<file path="config.mk">
export PLATFORM = ihp-sg13g2
export DESIGN_NAME = display_scan_mux
export DESIGN_NICKNAME = d
export VERILOG_FILES = /design/src/rtl/display_pkg.sv /design/src/rtl/display_scan_mux_timer.sv /design/src/rtl/display_scan_mux.sv
export SDC_FILE = /design/constraint.sdc
export NUM_CORES = 1
export LEC_CHECK = 0
export BUFFER_PORTS_ARGS = -buffer_cell sg13g2_buf_1
export CORE_MARGIN = 20
export CORE_UTILIZATION = 45
export CTS_BUF_LIST = sg13g2_buf_16
export DETAILED_ROUTE_END_ITERATION = 10
export PLACE_DENSITY = 0.77
export SLEW_MARGIN = 20
export SYNTH_ARGS = -nofsm -noshare
export SYNTH_HDL_FRONTEND = slang
export SYNTH_HIERARCHICAL = 1
export SYNTH_SLANG_ARGS = --single-unit
export TNS_END_PERCENT = 30
</file>
<file path="constraint.sdc">
create_clock -name CLK -period 3.2 [get_ports CLK]
set_input_delay 0.16 -clock CLK [delete_from_list [all_inputs] [get_ports CLK]]
set_output_delay 0.16 -clock CLK [all_outputs]
set_load 0.05 [all_outputs]
</file>
<file path="src/rtl/display_pkg.sv">
// display_pkg: constants shared by the segment decoder and the display scan mux.
//   SEG_BLANK_N  all segments off (active-low)
//   SEG_ZERO_N   active-low pattern of the digit '0'
//   DIGITS       number of multiplexed digits
//   scan_state_t scan FSM encoding (BLANK=0, SHOW=1)
//   anode_sel_n  active-low one-hot anode select for a digit index
package display_pkg;

  localparam logic [6:0] SEG_BLANK_N = 7'h7F;
  localparam logic [6:0] SEG_ZERO_N  = 7'b1000000;
  localparam int         DIGITS      = 4;

  typedef enum logic {
    BLANK = 1'b0,
    SHOW  = 1'b1
  } scan_state_t;

  function automatic logic [3:0] anode_sel_n(input logic [1:0] idx);
    return ~(4'b0001 << idx);
  endfunction

endpackage

</file>
<file path="src/rtl/display_scan_mux_timer.sv">
// scan_timer: clock-enable gated up-counter with synchronous clear and a
// terminal-count compare against a runtime limit.
// Ports:
//   clk    in   system clock (rising edge)
//   clr_n  in   synchronous active-low reset, count -> 0
//   ce     in   clock enable; count and clear act only when 1
//   clr    in   synchronous clear (qualified by ce)
//   limit  in   terminal value; tc is high while count == limit
//   count  out  current count
//   tc     out  terminal-count flag (combinational from count/limit)
module scan_timer #(
  parameter int CNT_W = 16
) (
  input  logic             clk,
  input  logic             clr_n,
  input  logic             ce,
  input  logic             clr,
  input  logic [CNT_W-1:0] limit,
  output logic [CNT_W-1:0] count,
  output logic             tc
);

  logic [CNT_W-1:0] count_reg;

  always_ff @(posedge clk) begin
    if (!clr_n) begin
      count_reg <= '0;
    end else if (ce) begin
      if (clr) begin
        count_reg <= '0;
      end else begin
        count_reg <= count_reg + 1'b1;
      end
    end
  end

  assign count = count_reg;
  assign tc    = (count_reg == limit);

endmodule

</file>
<file path="src/rtl/display_scan_mux.sv">
// display_scan_mux: time-multiplexes four active-low 7-segment patterns onto a
// shared segment bus with active-low anode selects, inserting an all-dark gap
// between digits to avoid ghosting. Each digit's pattern is snapshotted when
// its slot starts, so live input changes never tear a lit digit.
// Ports:
//   CLK         in   system clock (rising edge)
//   CLR_N       in   synchronous active-low reset (overrides CE)
//   CE          in   clock enable; timer, index, state and outputs advance only when 1
//   seg0..seg3  in   active-low patterns, digit 0 rightmost .. digit 3 leftmost
//   seg_n       out  shared segment bus, active-low, registered
//   an_n        out  anode selects, active-low, at most one low, registered
//   frame_tick  out  one-clock pulse on the edge digit 0 becomes lit
// Optional feature macro: LEADING_ZERO_BLANK_EN
//   When defined, a '0' on digit 3 keeps that slot dark, and a '0' on digit 2
//   keeps its slot dark when the latest digit-3 slot was dark. Timing and
//   frame_tick are unchanged. When undefined all four digits are always lit.
module display_scan_mux
  import display_pkg::*;
#(
  parameter int TICKS_PER_DIGIT = 50000,
  parameter int BLANK_TICKS     = 16,
  parameter int CNT_W           = 16
) (
  input  logic       CLK,
  input  logic       CLR_N,
  input  logic       CE,
  input  logic [6:0] seg0,
  input  logic [6:0] seg1,
  input  logic [6:0] seg2,
  input  logic [6:0] seg3,
  output logic [6:0] seg_n,
  output logic [3:0] an_n,
  output logic       frame_tick
);

  localparam logic [CNT_W-1:0] BLANK_LIM = CNT_W'(BLANK_TICKS - 1);
  localparam logic [CNT_W-1:0] SHOW_LIM  = CNT_W'(TICKS_PER_DIGIT - 1);

  scan_state_t      state_reg, state_next;
  logic [1:0]       idx_reg, idx_next;
  logic [6:0]       snap_reg, snap_next;
  logic [6:0]       seg_reg, seg_next;
  logic [3:0]       an_reg, an_next;
  logic             tick_reg, tick_next;
  logic [CNT_W-1:0] timer_count;
  logic [CNT_W-1:0] timer_limit;
  logic             timer_tc;
  logic             advance;
  logic [6:0]       live_seg;
  logic             slot_dark;
  logic [6:0]       seg_arr [DIGITS];

  assign seg_arr[0] = seg0;
  assign seg_arr[1] = seg1;
  assign seg_arr[2] = seg2;
  assign seg_arr[3] = seg3;

  assign timer_limit = (state_reg == SHOW) ? SHOW_LIM : BLANK_LIM;
  // A phase ends only on a CE-qualified cycle at terminal count.
  assign advance     = CE && timer_tc;
  assign live_seg    = seg_arr[idx_reg];

  scan_timer #(
    .CNT_W (CNT_W)
  ) u_timer (
    .clk   (CLK),
    .clr_n (CLR_N),
    .ce    (CE),
    .clr   (timer_tc),
    .limit (timer_limit),
    .count (timer_count),
    .tc    (timer_tc)
  );

`ifdef LEADING_ZERO_BLANK_EN
  // Remembers whether the most recent digit-3 slot was suppressed.
  logic dark3_reg, dark3_next;

  always_comb begin
    slot_dark  = 1'b0;
    dark3_next = dark3_reg;
    if (advance && state_reg == BLANK) begin
      if (idx_reg == 2'd3) begin
        slot_dark  = (live_seg == SEG_ZERO_N);
        dark3_next = slot_dark;
      end else if (idx_reg == 2'd2) begin
        slot_dark  = (live_seg == SEG_ZERO_N) && dark3_reg;
      end
    end
  end

  always_ff @(posedge CLK) begin
    if (!CLR_N) begin
      dark3_reg <= 1'b0;
    end else begin
      dark3_reg <= dark3_next;
    end
  end
`else
  assign slot_dark = 1'b0;
`endif

  // State register.
  always_ff @(posedge CLK) begin
    if (!CLR_N) begin
      state_reg <= BLANK;
    end else begin
      state_reg <= state_next;
    end
  end

  // Next-state logic.
  always_comb begin
    state_next = state_reg;
    if (advance) begin
      state_next = (state_reg == BLANK) ? SHOW : BLANK;
    end
  end

  // Output / datapath next values; outputs are registered from these so they
  // change on the same edge as the state.
  always_comb begin
    idx_next  = idx_reg;
    snap_next = snap_reg;
    seg_next  = snap_reg;
    an_next   = an_reg;
    tick_next = 1'b0;
    if (state_reg == BLANK) begin
      seg_next = SEG_BLANK_N;
    end
    if (advance) begin
      if (state_reg == BLANK) begin
        snap_next = live_seg;
        tick_next = (idx_reg == 2'd0);
        if (slot_dark) begin
          seg_next = SEG_BLANK_N;
          an_next  = 4'b1111;
        end else begin
          seg_next = live_seg;
          an_next  = anode_sel_n(idx_reg);
        end
      end else begin
        idx_next = idx_reg + 2'd1;
        seg_next = SEG_BLANK_N;
        an_next  = 4'b1111;
      end
    end else if (state_reg == SHOW && an_reg == 4'b1111) begin
      // Suppressed slot stays dark for its whole duration.
      seg_next = SEG_BLANK_N;
    end
  end

  always_ff @(posedge CLK) begin
    if (!CLR_N) begin
      idx_reg  <= 2'd0;
      snap_reg <= SEG_BLANK_N;
      seg_reg  <= SEG_BLANK_N;
      an_reg   <= 4'b1111;
      tick_reg <= 1'b0;
    end else begin
      idx_reg  <= idx_next;
      snap_reg <= snap_next;
      seg_reg  <= seg_next;
      an_reg   <= an_next;
      tick_reg <= tick_next;
    end
  end

  assign seg_n      = seg_reg;
  assign an_n       = an_reg;
  assign frame_tick = tick_reg;

endmodule
</file>
==> metrics.cfg, run 1 <==
[status]
status = finished clean

[routing]
drc = 0
drt_iter0_drc = 100
route.metal3.wl_mm = 2.755
firstDrtPassIters = 6
via_count = 1833
metal2Wirelength_mm = 4.278
ant_nets = 0
wl_per_cell_um = 22.01
routed_wl_mm = 7.218
vias_per_cell = 5.588
metal4_length_um = 185

[floorplan]
ioPinCount = 43
n_tap_cell = 0
die_x_um = 134.5
coreArea_um2 = 8535
placementRows = 24
die_y_um = 134.5
die_area_um2 = 18090
start_util_pct = 47.09

[critical_path]
crit_required_ns = 3.22
r2r_slack_ns = 1.35
criticalPathCategory = reg2reg
endpoint_kind = flip-flop
arrival_ns = 1.88
start_kind = flip-flop
cp_max_fo = 8

[grt]
grt_max_degree = 9
antenna_found_initial = 0
overflow = 0
grt_pass1_wl_mm = 11.51
grtUsageTotal_pct = 5.839
grt_pass1_vias = 1860

[sta]
fmax_mhz = 539.2
finalClockSkew_ns = 0.002050
slew_violations = 0
drv_fanout = 0
fin_crit_sh_pct = 57.96
timing.final.crit_period_ns = 1.855
hold_violations = 0
rsz0062_at_grt = false
slew_headroom_pct = 83.52
tightest_slew_ns = 0.4132
tns_ns = 0
setup_ws_ns = 1.345
setup_viol = 0

[clocking]
cts_setup_buffers = 0
cts_hold_buf = 0
cts-root-buf = buf_16
insertion_delay_ns = 0.16
cts_resized = 0
cts.path.max_buffers = 2
htree_num_levels = 3
cts_tree = built
cts.sinks = 38
cts_buffers = 9
clk_pin_slew_worst_paths_ns = 0.02

[place]
place.gp.congestion = 0.4816
dp_hpwl_mm = 5.472
pre_cts_ws_ns = 1.331
port_buffers = 42
placed_cell_area_um2 = 4590

[synthesis]
yosysSeqAreaShare_pct = 46.32
ys_seq_elements = 38
avgSynthCellArea_um2 = 17.78
synthesis.area_um2 = 4019
synth_warnings = 4
synth_cells = 226
synth_cell_types = 33

[cells_and_area]
design_area_um2 = 5010
largest_reg_flops = 16
fin_util_pct = 58.69
antennaDiodeCount = 0
area_delta_synth_final_pct = 24.65
final_cell_mix = buf_1, tiehi, dfrbpq_1, a21oi_1, xnor2_1
nNetsFinal = 359
drive_gt1_share_pct = 4.268
final_common_cell = buf_1

[power]
power_density_nw_per_um2 = 244.0
irDropWorstVdd_v = 0.004753
power_leakage_nw = 246.9
finalPower_mw = 1.222

[run]
drv_cap = 0

[min_path]
hp-class = in2reg

cell usage after synthesis, drive strengths merged:
master | count | area [µm²]
nand4 | 10 | 108.9
a21o | 3 | 38.10
and4 | 2 | 29.03
nand3b | 1 | 12.70
dfrbpq | 38 | 1862
a21oi | 21 | 196.0
xor2 | 5 | 72.58
nand2b | 11 | 99.79
mux2 | 6 | 108.9
nand3 | 5 | 45.36
nand2 | 15 | 108.9
and3 | 3 | 38.10
xnor2 | 19 | 275.8
nor2b | 1 | 9.072
tiehi | 2 | 14.52
and2 | 2 | 18.14
a22oi | 7 | 75.94
nor4 | 8 | 87.09
or3 | 1 | 12.70
tielo | 1 | 7.258
nor2 | 17 | 127.0
o21ai | 14 | 127.0
mux4 | 7 | 266.7
inv | 14 | 81.65
or4 | 1 | 14.52
nor3 | 3 | 27.22
buf | 9 | 154.2
path summary, 6_finish.rpt:
check / from / endpoint / depth (start not counted)
setup / recovery: state_reg / seg_n[3] / 6
hold / removal: CLR_N / an_n[2] / 2
setup reg to reg: state_reg / seg_n[3] / 6
hold reg to reg: snap_reg[3] / snap_reg[3] / 2
worst max-delay path: stages (launching register included):
cell      delay [ns]
dfrbpq_1        0.27
xnor2_1         0.13
nand4_1         0.13
nor4_1          0.39
nand3b_1        0.42
nor2_2          0.25
a22oi_1         0.12
per-stage QoR:
stage	hold slack [ns]	std cells
2_1_floorplan	0.2254	272
3_3_place_gp	0.3118	317
3_5_place_dp	0.3150	317
4_1_cts	0.2740	328
5_1_grt	0.2829	328
6_report	0.2825	328
per-layer routing:
metal	GRT usage, %	share of wire [%]
Metal5	0	0
Metal4	0	2.6
Metal3	7.895	38
Metal2	16.60	59
cell families after synthesis:
group | synth area share [%]
AND/OR/NAND/NOR | 18.38
XOR/XNOR | 8.669
flip-flops | 46.32
buffers and inverters | 5.869
other | 0.5418
AO/OA/AOI/OAI | 10.87
multiplexers | 9.346
power breakdown:
group	total, mW	switching (mW)	internal [mW]
Combinational	0.0401	0.0237	0.0163
Sequential	0.616	0.00215	0.614
Clock	0.567	0.157	0.409
Total	1.22	0.183	1.04
area by class of cell:
type / count / area, µm²
sequential: 38 / 1862
multi-input combinational: 162 / 1900
fill: 452 / 3525
clock inverter: 2 / 10.89
tie: 49 / 355.6
inverter: 14 / 81.65
clock buffer: 9 / 408.2
timing repair buffer: 54 / 391.9
(Power assumes the default switching activity.)
==> inputs of run 2 (changes only) <==
Settings changed: PLACE_DENSITY 0.77 to 0.8.
Clock period 3.2 ns to 1.7 ns, I/O delays scaled along.
==> metrics.cfg, run 2 (synthesized netlist as in run 1, its figures left out) <==
[routing]
via_count = 1833
metal2Wirelength_mm = 4.481
routed_wl_mm = 7.415
firstDrtPassIters = 4
wl_per_cell_um = 22.27
vias_per_cell = 5.505
ant_nets = 0
drt_iter0_drc = 136
metal4_length_um = 134
route.metal3.wl_mm = 2.799
drc = 0

[min_path]
hold_path_depth = 2
hp-class = in2reg
holdCritStartpoint = CLR_N
hold_end = an_n[1]

[place]
dp_hpwl_mm = 5.819
place.gp.congestion = 0.4816
port_buffers = 42
pre_cts_ws_ns = 0.05849

[clocking]
cts.sinks = 38
cts.path.max_buffers = 2
cts-root-buf = buf_16
cts_tree = built
htree_num_levels = 3
insertion_delay_ns = 0.16
cts_buffers = 9
cts_hold_buf = 0
clk_pin_slew_worst_paths_ns = 0.02

[critical_path]
start_kind = flip-flop
cp_max_fo = 7
r2r_end = u_timer/count[6]
rr_startpoint = state_reg
crit_required_ns = 1.74
r2r_slack_ns = 0.15
criticalPathCategory = reg2reg
arrival_ns = 1.58
r2r_cells = 7
endpoint_kind = flip-flop

[grt]
antenna_found_initial = 0
metal3_usage_pct = 7.499
grt_max_degree = 9
grtUsageTotal_pct = 5.845
top_usage_layer = Metal2
grt_pass1_vias = 1813
grt_util_metal4_pct = 0.1057
grt_pass1_wl_mm = 11.61
metal2_usage_pct = 17.05
overflow = 0

[sta]
tightest_slew_ns = 0.3698
fmax_mhz = 645.8
setup_ws_ns = 0.1515
rsz0062_at_grt = false
drv_fanout = 0
slew_violations = 0
hold_violations = 0
fin_crit_sh_pct = 91.09
setup_viol = 0
finalClockSkew_ns = 0.003460
tns_ns = 0
timing.final.crit_period_ns = 1.548
slew_headroom_pct = 85.25

[cells_and_area]
antennaDiodeCount = 0
final_common_cell = buf_1
area_delta_synth_final_pct = 25.82
drive_gt1_share_pct = 4.505
final_cell_mix = buf_1, tiehi, dfrbpq_1, a21oi_1, xnor2_1
nNetsFinal = 364
largest_reg_flops = 16

[power]
irDropWorstVdd_v = 0.004293
power_density_nw_per_um2 = 453.6
power_leakage_nw = 242.0

[floorplan]
die_y_um = 134.5
start_util_pct = 47.09
die_area_um2 = 18090
placementRows = 24
die_x_um = 134.5
coreArea_um2 = 8535
ioPinCount = 43
n_tap_cell = 0

[run]
drv_cap = 0

[status]
status = finished clean

[run 2: cell types whose count changed in the layout (fill, tap and decap cells not counted), sizes merged]
cell  change
buf       +5
[run 2: what timing repair did]
item / 4_1_cts / 5_1_grt
gates resized for setup: 0 / 1
setup buffers: 0 / 0
endpoints found under the setup margin: 0 / 26
hold endpoints to repair: 0 / 0
[run 2: area by class of cell]
| type | count | area (µm²) |
|---|---|---|
| Multi-Input combinational cell | 162 | 1911 |
| Sequential cell | 38 | 1862 |
| Clock inverter | 2 | 10.89 |
| Clock buffer | 9 | 408.2 |
| Timing Repair Buffer | 59 | 428.2 |
| Inverter | 14 | 81.65 |
| Fill cell | 465 | 3478 |
| Tie cell | 49 | 355.6 |
[run 2: how the worst max path moves through the flow]
| stage | end | cells after the start | start |
|---|---|---|---|
| final | u_timer/count[6] | 7 | state_reg |
| after global routing | u_timer/count[1] | 7 | state_reg |
| after CTS | seg_n[3] | 6 | state_reg |
| after detailed placement | seg_n[3] | 6 | state_reg |
| after global placement | u_timer/count[5] | 7 | state_reg |
| after floorplan | seg_n[0] | 7 | state_reg |
[run 2: metal layers]
metal / share of wire, % / vias up
Metal3: 38 / 32
Metal5: 0 / -
Metal4: 1.8 / 0
Metal1: - / 1001
Metal2: 60 / 800
[run 2: critical path, cell delays in order, from the launching register on]
cell	delay, ns
dfrbpq_1	0.27
xnor2_1	0.13
nand4_1	0.15
nor4_2	0.24
buf_1	0.19
buf_1	0.16
a21o_1	0.21
nor2_1	0.07
[run 2: power breakdown]
group | internal, mW | switching [mW] | total, mW
registers | 1.16 | 0.00162 | 1.16
logic | 0.0317 | 0.0492 | 0.0809
clock network | 0.771 | 0.285 | 1.06
[run 2: per-stage QoR]
stage	util [%]	cell area (µm²)	std cells	hold WS, ns	power (mW)
after CTS	59.12	5046	333	0.1903	2.310
after global routing	59.25	5057	333	0.2041	2.356
after global placement	54.21	4627	322	0.3123	1.240
final	59.25	5057	333	0.2017	2.294
after floorplan	-	4353	272	0.1504	1.211
after detailed placement	54.21	4627	322	0.3196	1.242
==> inputs of run 3 (changes only) <==
==> constraint.sdc (replaced) <==
create_clock -name CLK -period 1.7 [get_ports CLK]
set_input_delay 0.255 -clock CLK [delete_from_list [all_inputs] [get_ports CLK]]
set_output_delay 0.255 -clock CLK [all_outputs]
set_load 0.05 [all_outputs]
==> metrics.cfg, run 3 (synthesized netlist as in run 1, its figures left out) <==
[critical_path]
slowest_delay_ns = 0.27
path_depth = 7
criticalPathCategory = reg2reg
rr_startpoint = state_reg
cp_max_fo = 7
path_cells = xnor2_1 -> nand4_1 -> nor4_2 -> buf_1 -> buf_1 -> a21o_1 -> nor2_1
critPathTopFamily = simple AND/OR/NAND/NOR gates
critPathBufInv = 2
r2r_end = u_timer/count[3]
arrival_ns = 1.58
start_kind = flip-flop
cp_common_cell = buf_1
critPathLaunch = state_reg
r2r_cells = 7
crit_required_ns = 1.74
endpoint_kind = flip-flop
slowest_stage = dfrbpq_1
r2r_slack_ns = 0.15
crit_end = u_timer/count[3]

[floorplan]
coreArea_um2 = 8535
n_tap_cell = 0
placementRows = 24
die_area_um2 = 18090
start_util_pct = 47.09
die_y_um = 134.5
die_x_um = 134.5
ioPinCount = 43

[min_path]
hp-class = reg2reg

[place]
placed_cell_area_um2 = 4627
dp_hpwl_mm = 5.768
pre_cts_ws_ns = 0.06423
port_buffers = 42
place.gp.congestion = 0.4819

[cells_and_area]
drive_gt1_share_pct = 4.505
final_cell_mix = buf_1, tiehi, dfrbpq_1, a21oi_1, xnor2_1
fillerInstances = 458
multi_input_area_um2 = 1911
final_common_cell = buf_1
seqCellArea_um2 = 1862
antennaDiodeCount = 0
fin_util_pct = 59.25
largest_reg_flops = 16
nNetsFinal = 364
area_delta_synth_final_pct = 25.82
design_area_um2 = 5057

[sta]
fin_crit_sh_pct = 91.00
drv_fanout = 0
finalClockSkew_ns = 0.002096
hold_slack_ns = 0.3245
slew_headroom_pct = 83.81
slew_violations = 0
tightest_slew_ns = 0.4060
fmax_mhz = 646.4
hold_violations = 0
setup_viol = 0
setup_ws_ns = 0.1530
timing.final.crit_period_ns = 1.547

[routing]
via_count = 1855
drt_iter0_drc = 100
routed_wl_mm = 7.360
vias_per_cell = 5.571
firstDrtPassIters = 4
wl_per_cell_um = 22.10
drc = 0
ant_nets = 0

[grt]
grtUsageTotal_pct = 5.811
grt_pass1_vias = 1815
overflow = 0
antenna_found_initial = 0
grt_max_degree = 9
grt_pass1_wl_mm = 11.55

[power]
irDropWorstVdd_v = 0.003540
power_leakage_nw = 242.8
finalPower_mw = 2.301
power_density_nw_per_um2 = 454.9

[clocking]
cts-root-buf = buf_16
cts_buffers = 9
cts_setup_buffers = 0
insertion_delay_ns = 0.16
cts_tree = built
cts.path.max_buffers = 2
clk_pin_slew_worst_paths_ns = 0.02
cts.sinks = 38
htree_num_levels = 3

[status]
status = finished clean

[run]
drv_cap = 0

## run 3: cell counts in the layout (fill, tap and decap cells not counted)
No cell type changed its count.
## run 3: how the worst min path moves through the flow
stage,from,cells after the start,to
5_1_grt,u_timer/count[15],2,u_timer/count[15]
2_1_floorplan,u_timer/count[15],2,u_timer/count[15]
6_report,snap_reg[2],2,snap_reg[2]
3_3_place_gp,snap_reg[0],2,snap_reg[0]
3_5_place_dp,snap_reg[4],2,snap_reg[4]
4_1_cts,snap_reg[4],2,snap_reg[4]
## run 3: power breakdown
| group | switching (mW) | total (mW) | internal [mW] |
|---|---|---|---|
| clock network | 0.292 | 1.06 | 0.771 |
| registers | 0.00154 | 1.16 | 1.15 |
| logic | 0.0496 | 0.0813 | 0.0317 |
| total | 0.343 | 2.30 | 1.96 |
## run 3: worst min-delay path, cell delays in order (launching register included)
cell and delay, ns:
dfrbpq_1 0.17, a21oi_1 0.07, o21ai_1 0.04
## run 3: routing by layer
layer / routed length [µm] / up-vias / global-route usage [%]
Metal1: - / 999 / -
Metal2: 4371 / 825 / 16.23
Metal3: 2869 / 31 / 8.074
Metal4: 119 / 0 / 0
Metal5: 0 / - / 0
## run 3: per-stage QoR
| stage | std cells | setup TNS (ns) |
|---|---|---|
| after detailed placement | 322 | 0 |
| final | 333 | 0 |
| after global routing | 333 | -0.001792 |
| after CTS | 333 | 0 |
| after floorplan | 272 | 0 |
| after global placement | 322 | 0 |
## run 3: timing repair
item / in CTS / in global routing
resized for setup: 0 / 1
setup endpoints to repair: 0 / 30
hold buffers: 0 / 0
## run 3: cell type report
class | instances | area share, %
Sequential cell | 38 | 36.81
Multi-Input combinational cell | 162 | 37.78
Inverter | 14 | 1.615
Timing Repair Buffer | 59 | 8.468
Clock buffer | 9 | 8.073
Tie cell | 49 | 7.033
Clock inverter | 2 | 0.2153
